==> config.mk <==
export PLATFORM = asap7
export DESIGN_NAME = alu_share_arbiter
export DESIGN_NICKNAME = d
export VERILOG_FILES = /design/src/rtl/alu_pkg.sv /design/src/rtl/alu_rsp_slot.sv /design/src/rtl/alu_share_arbiter.sv
export SDC_FILE = /design/constraint.sdc
export NUM_CORES = 1
export LEC_CHECK = 0
export BUFFER_PORTS_ARGS = -buffer_cell BUFx2_ASAP7_75t_R
export CAP_MARGIN = 20
export CORE_MARGIN = 2
export CORE_UTILIZATION = 25
export CORNER = WC
export DETAILED_ROUTE_END_ITERATION = 7
export PLACE_DENSITY = 0.59
export SLEW_MARGIN = 20
export SYNTH_ARGS = -nofsm -noshare
export SYNTH_HDL_FRONTEND = slang
export SYNTH_HIERARCHICAL = 1
export SYNTH_MINIMUM_KEEP_SIZE = 0
export SYNTH_SLANG_ARGS = --single-unit
export TNS_END_PERCENT = 1
==> constraint.sdc <==
# times in ps, capacitances in fF
create_clock -name clk -period 530 [get_ports clk]
set_input_delay 26.5 -clock clk [delete_from_list [all_inputs] [get_ports clk]]
set_output_delay 26.5 -clock clk [all_outputs]
set_load 2 [all_outputs]
==> src/rtl/alu_pkg.sv <==
// Shared ALU control-code constants and legality check, imported by the ALU
// and by every block that drives it.
package alu_pkg;

    localparam logic [3:0] ALU_AND  = 4'b0000;
    localparam logic [3:0] ALU_OR   = 4'b0001;
    localparam logic [3:0] ALU_ADD  = 4'b0010;
    localparam logic [3:0] ALU_SUB  = 4'b0110;
    localparam logic [3:0] ALU_SLT  = 4'b0111;
    localparam logic [3:0] ALU_XOR  = 4'b1000;
    localparam logic [3:0] ALU_SLL  = 4'b1001;
    localparam logic [3:0] ALU_SRL  = 4'b1010;
    localparam logic [3:0] ALU_SRA  = 4'b1011;
    localparam logic [3:0] ALU_SLTU = 4'b1100;
    localparam logic [3:0] ALU_NOP  = 4'b1111;

    function automatic logic is_legal_alu_op(input logic [3:0] op);
        case (op)
            ALU_AND, ALU_OR, ALU_ADD, ALU_SUB, ALU_SLT, ALU_XOR,
            ALU_SLL, ALU_SRL, ALU_SRA, ALU_SLTU, ALU_NOP: return 1'b1;
            default:                                      return 1'b0;
        endcase
    endfunction

endpackage

==> src/rtl/alu_rsp_slot.sv <==
// Single-entry response register with valid/ready; a load and a drain in the
// same cycle keep the slot full so a port can complete one op per cycle.
module alu_rsp_slot #(
    parameter int XLEN = 64,
    parameter int TAGW = 4
) (
    input  logic            clk,
    input  logic            reset,
    input  logic            load,
    input  logic [XLEN-1:0] load_data,
    input  logic [TAGW-1:0] load_tag,
    input  logic            load_err,
    input  logic            ready,
    output logic            valid,
    output logic [XLEN-1:0] data,
    output logic [TAGW-1:0] tag,
    output logic            err,
    output logic            free
);

    assign free = !valid || ready;

    // NOTE: sequential state uses non-blocking assignments so every register
    // samples pre-edge values regardless of block ordering.
    always_ff @(posedge clk or posedge reset) begin
        if (reset) begin
            valid <= 1'b0;
            data  <= '0;
            tag   <= '0;
            err   <= 1'b0;
        end else if (load) begin
            valid <= 1'b1;
            data  <= load_data;
            tag   <= load_tag;
            err   <= load_err;
        end else if (valid && ready) begin
            valid <= 1'b0;
        end
    end

endmodule

==> src/rtl/alu_share_arbiter.sv <==
// Round-robin sharing of one combinational ALU between the execute pipeline
// (port 0) and the address/branch-compare unit (port 1).
module alu_share_arbiter
    import alu_pkg::*;
#(
    parameter int XLEN = 64,
    parameter int TAGW = 4
) (
    input  logic            clk,
    input  logic            reset,
    input  logic [1:0]      req_valid,
    output logic [1:0]      req_ready,
    input  logic [XLEN-1:0] req_a0,
    input  logic [XLEN-1:0] req_a1,
    input  logic [XLEN-1:0] req_b0,
    input  logic [XLEN-1:0] req_b1,
    input  logic [3:0]      req_op0,
    input  logic [3:0]      req_op1,
    input  logic [TAGW-1:0] req_tag0,
    input  logic [TAGW-1:0] req_tag1,
    output logic [XLEN-1:0] alu_a,
    output logic [XLEN-1:0] alu_b,
    output logic [3:0]      alu_ctrl,
    input  logic [XLEN-1:0] alu_result,
    output logic [1:0]      rsp_valid,
    input  logic [1:0]      rsp_ready,
    output logic [XLEN-1:0] rsp_data0,
    output logic [XLEN-1:0] rsp_data1,
    output logic [TAGW-1:0] rsp_tag0,
    output logic [TAGW-1:0] rsp_tag1,
    output logic [1:0]      rsp_err
);

    logic [1:0]      slot_free;
    logic [1:0]      eligible;
    logic [1:0]      grant;
    logic            last_grant;
    logic            op_legal;
    logic [XLEN-1:0] load_data;

    assign eligible = req_valid & slot_free;

    // NOTE: every combinational output gets a default before the case so no
    // path leaves it unassigned and no latch is inferred.
    always_comb begin
        grant = 2'b00;
        case (eligible)
            2'b01:   grant = 2'b01;
            2'b10:   grant = 2'b10;
            2'b11:   grant = last_grant ? 2'b01 : 2'b10;
            default: grant = 2'b00;
        endcase
    end

    assign req_ready = grant;

    always_comb begin
        alu_a    = '0;
        alu_b    = '0;
        alu_ctrl = ALU_NOP;
        if (grant[0]) begin
            alu_a    = req_a0;
            alu_b    = req_b0;
            alu_ctrl = req_op0;
        end else if (grant[1]) begin
            alu_a    = req_a1;
            alu_b    = req_b1;
            alu_ctrl = req_op1;
        end
    end

    // Illegal codes still reach the ALU; the result is replaced by zero here.
    assign op_legal  = is_legal_alu_op(alu_ctrl);
    assign load_data = op_legal ? alu_result : '0;

    // Idle cycles leave the pointer alone so a skipped port keeps its turn.
    always_ff @(posedge clk or posedge reset) begin
        if (reset) begin
            last_grant <= 1'b1;
        end else if (|grant) begin
            last_grant <= grant[1];
        end
    end

    alu_rsp_slot #(.XLEN(XLEN), .TAGW(TAGW)) u_slot0 (
        .clk       (clk),
        .reset     (reset),
        .load      (grant[0]),
        .load_data (load_data),
        .load_tag  (req_tag0),
        .load_err  (!op_legal),
        .ready     (rsp_ready[0]),
        .valid     (rsp_valid[0]),
        .data      (rsp_data0),
        .tag       (rsp_tag0),
        .err       (rsp_err[0]),
        .free      (slot_free[0])
    );

    alu_rsp_slot #(.XLEN(XLEN), .TAGW(TAGW)) u_slot1 (
        .clk       (clk),
        .reset     (reset),
        .load      (grant[1]),
        .load_data (load_data),
        .load_tag  (req_tag1),
        .load_err  (!op_legal),
        .ready     (rsp_ready[1]),
        .valid     (rsp_valid[1]),
        .data      (rsp_data1),
        .tag       (rsp_tag1),
        .err       (rsp_err[1]),
        .free      (slot_free[1])
    );

endmodule

After elaboration in Yosys (flattened, before gate mapping)
Memories as Yosys holds them, arrays and structs flattened.
Cells that the tools add are included.
Word-level totals
  output and inout port bits: 274
  ROM bits: 16
  input port bits: 342
  memories kept: 1
  word-level logic and storage cells: 37
  register bits after elaboration: 141
Cells by class
  reductions and logical operators: 10
  bitwise logic cells: 1
  equality and inequality tests: 3
  multiplexer cells: 13
Memory list
  (name not given): words 16, width 1, read ports 1, clocked after Yosys merged registers in 0, wr ports 0, RTL line alu_pkg.sv:18  | case (op)
Operators by type and width (number)
  2-to-1 mux 64 bit: 5
  2-to-1 mux 4 bit: 2
  case mux 2 bit (3 select lines): 1
  equality test 2 bit (second input constant): 2
  2-to-1 mux 1 bit: 4
  nonzero test 2 bit: 2
  zero test 1 bit: 3
  AND 2 bit: 1
  equality test 2 x 1 -> 1 bit (second input constant): 1
  logical AND 1 bit: 2
  logical OR 1 bit: 2
  2-to-1 mux 2 bit: 1
  OR reduction 2 bit: 1

Logic depth before layout (Yosys ltp)
Gate-level depths: netlist of run 1.
An unclocked memory read counts as a cell.
  word-level depth: 9
  mapped depth: 12
  gate-level depth less buffers: 8

Hierarchy
Netlist of run 1, hierarchy kept.
By module, submodules not included
  alu_rsp_slot: cells each 299, area an instance 45.942 sq um, times used 2, seq. area each 26.536 sq um
  alu_share_arbiter: cells each 264, area an instance 31.041 sq um, times used 1, seq. area each 0.379 sq um

Worst setup path after synthesis of run 1
OpenSTA, ideal clock, no wires.
  path type: register to register
  start point: register u_slot1.valid
  end point: register u_slot0.tag[2]
  arrival time: 501.9 ps
  period minus slack after synthesis: 535.9 ps
  setup slack: -5.9 ps
  stages on the path, launching flop included: 13
  setup time: 34.0 ps
  required time: 496.0 ps
  buffers on the path: 5
  cell sequence: DFFASRHQNx1 -> OR2x2 -> BUFx2 -> AND2x4 -> AO21x2 -> INVx1 -> BUFx2 -> BUFx2 -> INVx3 -> BUFx12f -> BUFx12f -> NAND2x2 -> OA21x2
On the way
  word-level cells in the longest chain between the ends: 5
  elaborated cells on any way between the ends: 7
  those cells by class: 3 x eq/ne; 1 x mux; 1 x bitwise; 2 x reduce/logical
Ends and longest elaborated chain
  start, declared: RTL line alu_rsp_slot.sv:14  | output logic valid,
  start signal, assigned: RTL line alu_rsp_slot.sv:27  | valid <= 1'b0;
  start signal, assigned: RTL line alu_rsp_slot.sv:32  | valid <= 1'b1;
  start signal, assigned: RTL line alu_rsp_slot.sv:37  | valid <= 1'b0;
  zero test 1 bit *: RTL line alu_rsp_slot.sv:21  | assign free = !valid || ready;
  logical OR 1 bit *: RTL line alu_rsp_slot.sv:21
  named net slot_free[1]: RTL line alu_share_arbiter.sv:34  | logic [1:0] slot_free;
  AND 2 bit *: RTL line alu_share_arbiter.sv:41  | assign eligible = req_valid & slot_free;
  equality test 2 bit or equality test 2 x 1 -> 1 bit (tied branches): RTL line alu_share_arbiter.sv:47  | case (eligible)
  case mux 2 bit (3 select lines) *: RTL line alu_share_arbiter.sv:47
  named net req_ready[0]: RTL line alu_share_arbiter.sv:12  | output logic [1:0] req_ready,
  end signal, assigned: RTL line alu_rsp_slot.sv:34  | tag <= load_tag;
  end, declared: RTL line alu_rsp_slot.sv:16  | output logic [TAGW-1:0] tag,
The timed path passes the listed nets; every way through them passes the cells marked *.
A chain may end at the register's enable or synchronous reset.

Worst setup path in the final report of run 1
  start point: register u_slot1.valid
  end point: register u_slot0.data[0]
On the way
  word-level cells in the longest chain between the ends: 9
  elaborated cells on any way between the ends: 11
  those cells by class: 3 x eq/ne; 4 x mux; 1 x bitwise; 2 x reduce/logical; 1 x memory
Ends and longest elaborated chain
  zero test 1 bit *: RTL line alu_rsp_slot.sv:21
  logical OR 1 bit *: RTL line alu_rsp_slot.sv:21
  named net slot_free[1]: RTL line alu_share_arbiter.sv:34
  AND 2 bit *: RTL line alu_share_arbiter.sv:41
  equality test 2 bit or equality test 2 x 1 -> 1 bit (tied branches): RTL line alu_share_arbiter.sv:47
  case mux 2 bit (3 select lines) *: RTL line alu_share_arbiter.sv:47
  2-to-1 mux 4 bit: RTL line alu_share_arbiter.sv:65  | end else if (grant[1]) begin
  2-to-1 mux 4 bit *: RTL line alu_share_arbiter.sv:61  | if (grant[0]) begin
  memory read (16 x 1 bit) *
  2-to-1 mux 64 bit *: RTL line alu_share_arbiter.sv:74  | assign load_data = op_legal ? alu_result : '0;
  named net load_data[0]: RTL line alu_share_arbiter.sv:39  | logic [XLEN-1:0] load_data;
  end signal, assigned: RTL line alu_rsp_slot.sv:33  | data <= load_data;
  end, declared: RTL line alu_rsp_slot.sv:15  | output logic [XLEN-1:0] data,
Marked as above.

==> key figures, run 1 <==
Finish
  • Post-route cell area: 207 µm²
  • Commonest non-fill, non-tap cell in the layout: BUFx2
  • Inserted Diodes: 0
  • Most frequent cells in the layout: BUFx2 (711), INVx1 (142), DFFASRHQNx1 (141), TIEHIx1 (141), OA21x2 (139)
  • Multi-input gate area: 55.0 µm²
  • Fillers: 2402
  • Finished Layout Cells: 1959
  • # nets final: 2127
  • Share of cells above drive strength 1: 0.664
  • Reg area: 53.5 µm²
  • Syn-to-layout area delta: 68.7%

GRT
  • Vias in the first global route: 11800
  • Total track usage: 0.0988
  • First-pass GRT wire length: 8080 µm
  • Gr ovfl total: 0
  • Largest net degree at the start of global routing: 67

Clocking
  • Clock buffer depth: 2
  • H-tree depth: 4
  • CTS buffer count: 17
  • Reg clk slew, reported paths: 18 ps
  • Clock latency on the worst-skew pair: 114 ps
  • CTS sink cnt: 141
  • CTS tree: built
  • Clock Root Buffer: BUFx8

Worst setup path
  • Worst reg-to-reg setup slack: -22 ps
  • Worst Path Arrival: 652 ps
  • Worst-path fanout max: 19
  • Reg2reg path depth: 11
  • CP Capture Type: flip-flop
  • R2R Path Start: u_slot1/valid$_DFFE_PP0P_
  • Reg2reg end: u_slot0/data[0]$_DFFE_PP0P_
  • Worst setup SP type: flip-flop
  • Kind of critical path: flip-flop to flip-flop
  • Worst EP required: 630 ps

Placement
  • Pre-CTS setup slack: 11.1 ps
  • DP Area: 175 µm²
  • Dpl cells: 1734
  • Port Buffers: 615
  • Post-DP HPWL: 4730 µm
  • GPL Wtd Cong: 0.604

Hold path
  • HP Class: primary input to flip-flop
  • Hold path start: req_valid[1]
  • Min-Delay Endpoint: last_grant$_DFFE_PP1P_
  • Hold path cells: 4

Synth
  • Synth cell types: 24
  • Post-Syn Instances: 862
  • Seq/Total Area, Yosys: 0.435
  • Mapped Avg Cell Area: 0.143 µm²
  • Synthesized area: 123 µm²
  • Post-synthesis register bit count: 141
  • Synth warn: 34

Pwr
  • Leak pwr: 2.38 µW
  • Power per cell area: 6260 nW/µm²
  • Max VDD drop: 4070 µV
  • Total power: 1300 µW

Timing
  • Fmax: 1810 MHz
  • Final Max Slew Viols: 0
  • Setup ws final: -21.8 ps
  • Relative slew margins: 0.288
  • Worst Skew: 8.36 ps
  • RSZ-0062 raised after global routing: yes
  • Slew @ Worst Pin: 228 ps
  • Worst hold slack: 6.80 ps
  • Minimum clock period: 552 ps
  • Crit share post-route: 1.04
  • Hold Vio Cnt, Final: 0
  • Setup violations, final: 139

Floorplan
  • Die area: 685 µm²
  • Die height: 26.2 µm
  • Row count: 81
  • Core Box Area: 483 µm²
  • Initial Util: 0.254
  • Num ports: 616
  • Die X-Extent: 26.2 µm

Status
  • Status: complete, but fails checks
  • Violated checks: setup timing

Detailed routing
  • DR DRC count: 0
  • Initial drt markers: 319
  • Vias per cell: 6.65
  • Final WL: 6060 µm
  • Wire length per cell: 3.09 µm
  • Post-route ant nets: 0
  • Vias post-DR: 13000
  • Pre-antenna DRT Iters: 4

Run
  • Max-cap violations: 0
## final cells by class
cell class                 instances  share of cell area
timing repair buffer             845               0.355
multi-input combinational        485               0.265
sequential                       141               0.258
inverter                         152              0.0344
clock buffer                      28              0.0330
tie                              141              0.0297
tap                              162              0.0228
timing repair inverter             2             0.00148
clock inverter                     3             0.00120
## synthesized netlist by cell type (all sizes together)
master,n,area share
INV,152,0.055
OR2,2,0.0014
NAND3,1,0.0024
OAI22,4,0.0047
OR4,2,0.0017
OAI21,1,0.00095
AND2,1,0.0012
DFFASRHQN,141,0.43
AO22,128,0.14
OA21,139,0.12
NAND2,141,0.11
AO21,1,0.00083
BUF,81,0.072
AO211,1,0.0019
AND4,64,0.060
TIEHI,3,0.0011
## repair_timing
action | CTS | global route
cloned | 13 | 6
hold buffers | 159 | 1
setup endpoints to repair | 130 | 259
endpoints found under the hold margin | 224 | 11
setup buffers | 8 | 5
pin swaps | 9 | 45
gates resized for setup | 120 | 220
## logic make-up after synthesis
logic type | share of synthesized area
flip-flops | 0.435
AND/OR/NAND/NOR | 0.177
buffers and inverters | 0.127
AO/OA/AOI/OAI | 0.260
other | 0.00107
## sequential cells by signal (all words and copies together) (netlist names)
name / flops
u_slot0/valid: 1
u_slot0/data: 64
u_slot1/data: 64
u_slot1/valid: 1
u_slot0/tag: 4
u_slot0/err: 1
last_grant: 1
u_slot1/err: 1
u_slot1/tag: 4
## power breakdown
group	internal (µW)	leakage (µW)	switching (µW)	total, µW
registers	331	0.364	55.8	387
clock network	212	0.149	108	320
logic	314	1.86	275	591
total	856	2.38	439	1300
## worst max-delay path by stage
stage                                         start                      endpoint  slack [ps]
final                     u_slot1/valid$_DFFE_PP0P_   u_slot0/data[0]$_DFFE_PP0P_         -22
after floorplan           u_slot1/valid$_DFFE_PP0P_       u_slot0/err$_DFFE_PP0P_           4
after global placement    u_slot1/valid$_DFFE_PP0P_       u_slot1/err$_DFFE_PP0P_          17
after CTS                 u_slot1/valid$_DFFE_PP0P_  u_slot1/data[18]$_DFFE_PP0P_          -8
after global routing      u_slot1/valid$_DFFE_PP0P_   u_slot1/data[2]$_DFFE_PP0P_         -31
after detailed placement  u_slot1/valid$_DFFE_PP0P_  u_slot0/data[42]$_DFFE_PP0P_          11
## metal layers
metal	routed length [µm]	track usage	up-vias	share of wire
M1	-	-	4604	-
M2	2010	0.202	6687	0.33
M3	2280	0.156	1277	0.38
M4	1150	0.0845	450	0.19
M5	614	0.0545	6	0.10
M6	2	0	0	0.00033
M7	0	0	-	0
## worst max-delay path, stage by stage (launching register included)
cell         delay, ps
DFFASRHQNx1         91
OR2x2               45
AND2x4              31
AO21x2              49
BUFx6f              34
OAI22x1             35
INVx2               21
OR4x2               85
BUFx6f              38
BUFx12f             32
AND4x1              35
OA21x2              38
## through the flow
step | util | TNS, ps
2_1_floorplan | - | 0
3_3_place_gp | 0.361 | 0
3_5_place_dp | 0.361 | 0
4_1_cts | 0.412 | -506
5_1_grt | 0.429 | -4013
6_report | 0.429 | -1965
No activity file was read; power rests on OpenSTA's default activity.
==> run 2: changes to the inputs <==
--- a/config.mk
+++ b/config.mk
@@ -10,6 +10,7 @@
 export CORE_MARGIN = 2
 export CORE_UTILIZATION = 25
 export CORNER = WC
+export CTS_BUF_LIST = BUFx8_ASAP7_75t_R
 export DETAILED_ROUTE_END_ITERATION = 7
 export PLACE_DENSITY = 0.59
 export SLEW_MARGIN = 20
==> key figures, run 2 (synthesis results as in run 1) <==
Clocking
  • Clock Root Buffer: BUFx8
  • Clock buffer depth: 2
  • Clock latency on the worst-skew pair: 93 ps
  • CTS tree: built
  • H-tree depth: 4
  • CTS sink cnt: 141
  • CTS buffer count: 17
  • Reg clk slew, reported paths: 24 ps

Detailed routing
  • Vias per cell: 6.71
  • Vias post-DR: 12600
  • Pre-antenna DRT Iters: 4
  • Wire length per cell: 3.15 µm
  • Post-route ant nets: 0
  • DR DRC count: 0
  • Initial drt markers: 227
  • Wl on M2: 1990 µm
  • WL M4: 1120 µm
  • Final WL: 5900 µm
  • M3 Wirelength: 2160 µm

Finish
  • Syn-to-layout area delta: 60.4%
  • Fillers: 2406
  • Most frequent cells in the layout: BUFx2 (602), INVx1 (147), DFFASRHQNx1 (141), TIEHIx1 (141), OA21x2 (139)
  • Reg area: 53.5 µm²
  • Share of cells above drive strength 1: 0.657
  • Multi-input gate area: 55.3 µm²
  • Commonest non-fill, non-tap cell in the layout: BUFx2
  • Inserted Diodes: 0
  • # nets final: 2043
  • Biggest regs: u_slot0/data: 64 flops, u_slot1/data: 64 flops
  • Finished Layout Cells: 1875
  • Core Util, Final: 0.408

Worst setup path
  • Worst EP required: 616 ps
  • CP endpoint: u_slot0/data[17]$_DFFE_PP0P_
  • Crit-path leading delay family: simple AND/OR/NAND/NOR gates
  • Worst Setup SP: u_slot1/valid$_DFFE_PP0P_
  • Crit-path cells: OR2x2 > AND2x4 > AO21x2 > BUFx3 > OAI22x1 > INVx2 > OR4x1 > BUFx10 > AND4x2 > OA21x2
  • Worst Path Arrival: 628 ps
  • Kind of critical path: flip-flop to flip-flop
  • Worst setup SP type: flip-flop
  • CP Depth: 10
  • Worst-path fanout max: 38
  • Bufs and invs on worst path: 3
  • Worst reg-to-reg setup slack: -12 ps
  • Reg2reg end: u_slot0/data[17]$_DFFE_PP0P_
  • R2R Path Start: u_slot1/valid$_DFFE_PP0P_
  • CP Capture Type: flip-flop
  • CP max-delay cell: DFFASRHQNx1
  • Reg2reg path depth: 10
  • Crit path largest cell delay: 92 ps

Pwr
  • Total power: 1150 µW
  • Pint: 735 µW
  • Leak pwr: 2.19 µW
  • Sw power: 417 µW
  • Flop pwr share: 0.334
  • Clock Power Share: 0.165
  • Switching share of power: 0.362
  • Max VDD drop: 3050 µV
  • Combinational fraction of design power: 0.501
  • Power per cell area: 5850 nW/µm²

Placement
  • GPL Wtd Cong: 0.604
  • Dpl cells: 1734
  • Port Buffers: 615
  • Post-DP HPWL: 4730 µm

Floorplan
  • Die area: 685 µm²
  • Row count: 81
  • Core Box Area: 483 µm²
  • Initial Util: 0.254
  • Die X-Extent: 26.2 µm
  • Num ports: 616
  • Die height: 26.2 µm

Timing
  • Minimum clock period: 542 ps
  • Fmax: 1850 MHz
  • Setup ws final: -11.7 ps
  • Setup violations, final: 89
  • Worst Skew: 7.02 ps
  • RSZ-0062 raised after global routing: yes
  • Final Max Slew Viols: 0
  • Worst hold slack: 14.8 ps
  • Crit share post-route: 1.02
  • Slew @ Worst Pin: 230 ps
  • Hold Vio Cnt, Final: 0
  • Relative slew margins: 0.281

Status
  • Violated checks: setup timing
  • Status: complete, but fails checks

GRT
  • First-pass GRT wire length: 7910 µm
  • Gr ovfl total: 0
  • Largest net degree at the start of global routing: 67
  • Vias in the first global route: 11400
  • Total track usage: 0.0969

Run
  • Max-cap violations: 0

Hold path
  • HP Class: primary input to flip-flop
run 2: changes by cell type in the layout (fill, tap and decap cells not counted), sizes merged:
cell | before | now
BUF | 873 | 781
INV | 157 | 165
run 2: layout make-up:
class                           count  share of cell area
Timing Repair inverter              1            0.000739
Timing Repair Buffer              762               0.336
Tie cell                          141              0.0313
Multi-Input combinational cell    485               0.280
Sequential cell                   141               0.271
Clock buffer                       19              0.0169
Clock inverter                     12             0.00355
Tap cell                          162              0.0240
Inverter                          152              0.0362
run 2: per-layer routing:
| metal | global-route usage | part of all wire | vias to the layer above |
|---|---|---|---|
| M7 | 0 | 0 | - |
| M6 | 0 | 0 | 0 |
| M5 | 0.0559 | 0.11 | 2 |
| M4 | 0.0875 | 0.19 | 431 |
| M3 | 0.149 | 0.37 | 1220 |
| M2 | 0.197 | 0.34 | 6490 |
| M1 | - | - | 4436 |
run 2: worst min-delay path by stage:
stage                        from                     endpoint  slack, ps  cells past startpoint
floorplan                   reset       last_grant$_DFFE_PP1P_         -4                      1
global placement            reset       last_grant$_DFFE_PP1P_         45                      2
detailed placement          reset       last_grant$_DFFE_PP1P_         46                      2
CTS                  rsp_ready[0]    u_slot0/valid$_DFFE_PP0P_          7                      5
global route        alu_result[4]  u_slot0/data[4]$_DFFE_PP0P_          8                      4
finish              alu_result[3]  u_slot1/data[3]$_DFFE_PP0P_         15                      4
run 2: worst reg2reg max path: stages (launching register included):
cell,delay [ps]
DFFASRHQNx1,92
OR2x2,45
AND2x4,31
AO21x2,49
BUFx3,35
OAI22x1,26
INVx2,21
OR4x1,73
BUFx10,50
AND4x2,75
OA21x2,36
run 2: stage by stage:
| step | cell area (µm²) | setup WS (ps) | TNS, ps |
|---|---|---|---|
| 6_report | 197 | -11.7 | -566 |
| 5_1_grt | 197 | -18.1 | -1945 |
| 4_1_cts | 189 | -3.59 | -54.9 |
| 3_5_place_dp | 175 | 11.1 | 0 |
| 3_3_place_gp | 175 | 16.8 | 0 |
| 2_1_floorplan | 129 | 3.68 | 0 |
run 2: what timing repair did:
action / 4_1_cts / 5_1_grt
gates resized for setup: 88 / 266
cloned: 9 / 1
setup buffers: 5 / 4
endpoints found under the setup margin: 129 / 257
pin swaps: 1 / 33
hold endpoints to repair: 141 / 11
hold buffers: 88 / 1
run 2: power groups by stage:
stage          Sequential [µW]  Combinational [µW]  Clock (µW)
4_1_cts                    386                 542         194
5_1_grt                    391                 607         202
3_5_place_dp               390                 512           0
6_report                   386                 578         190
2_1_floorplan              383                 327           0
3_3_place_gp               390                 509           0
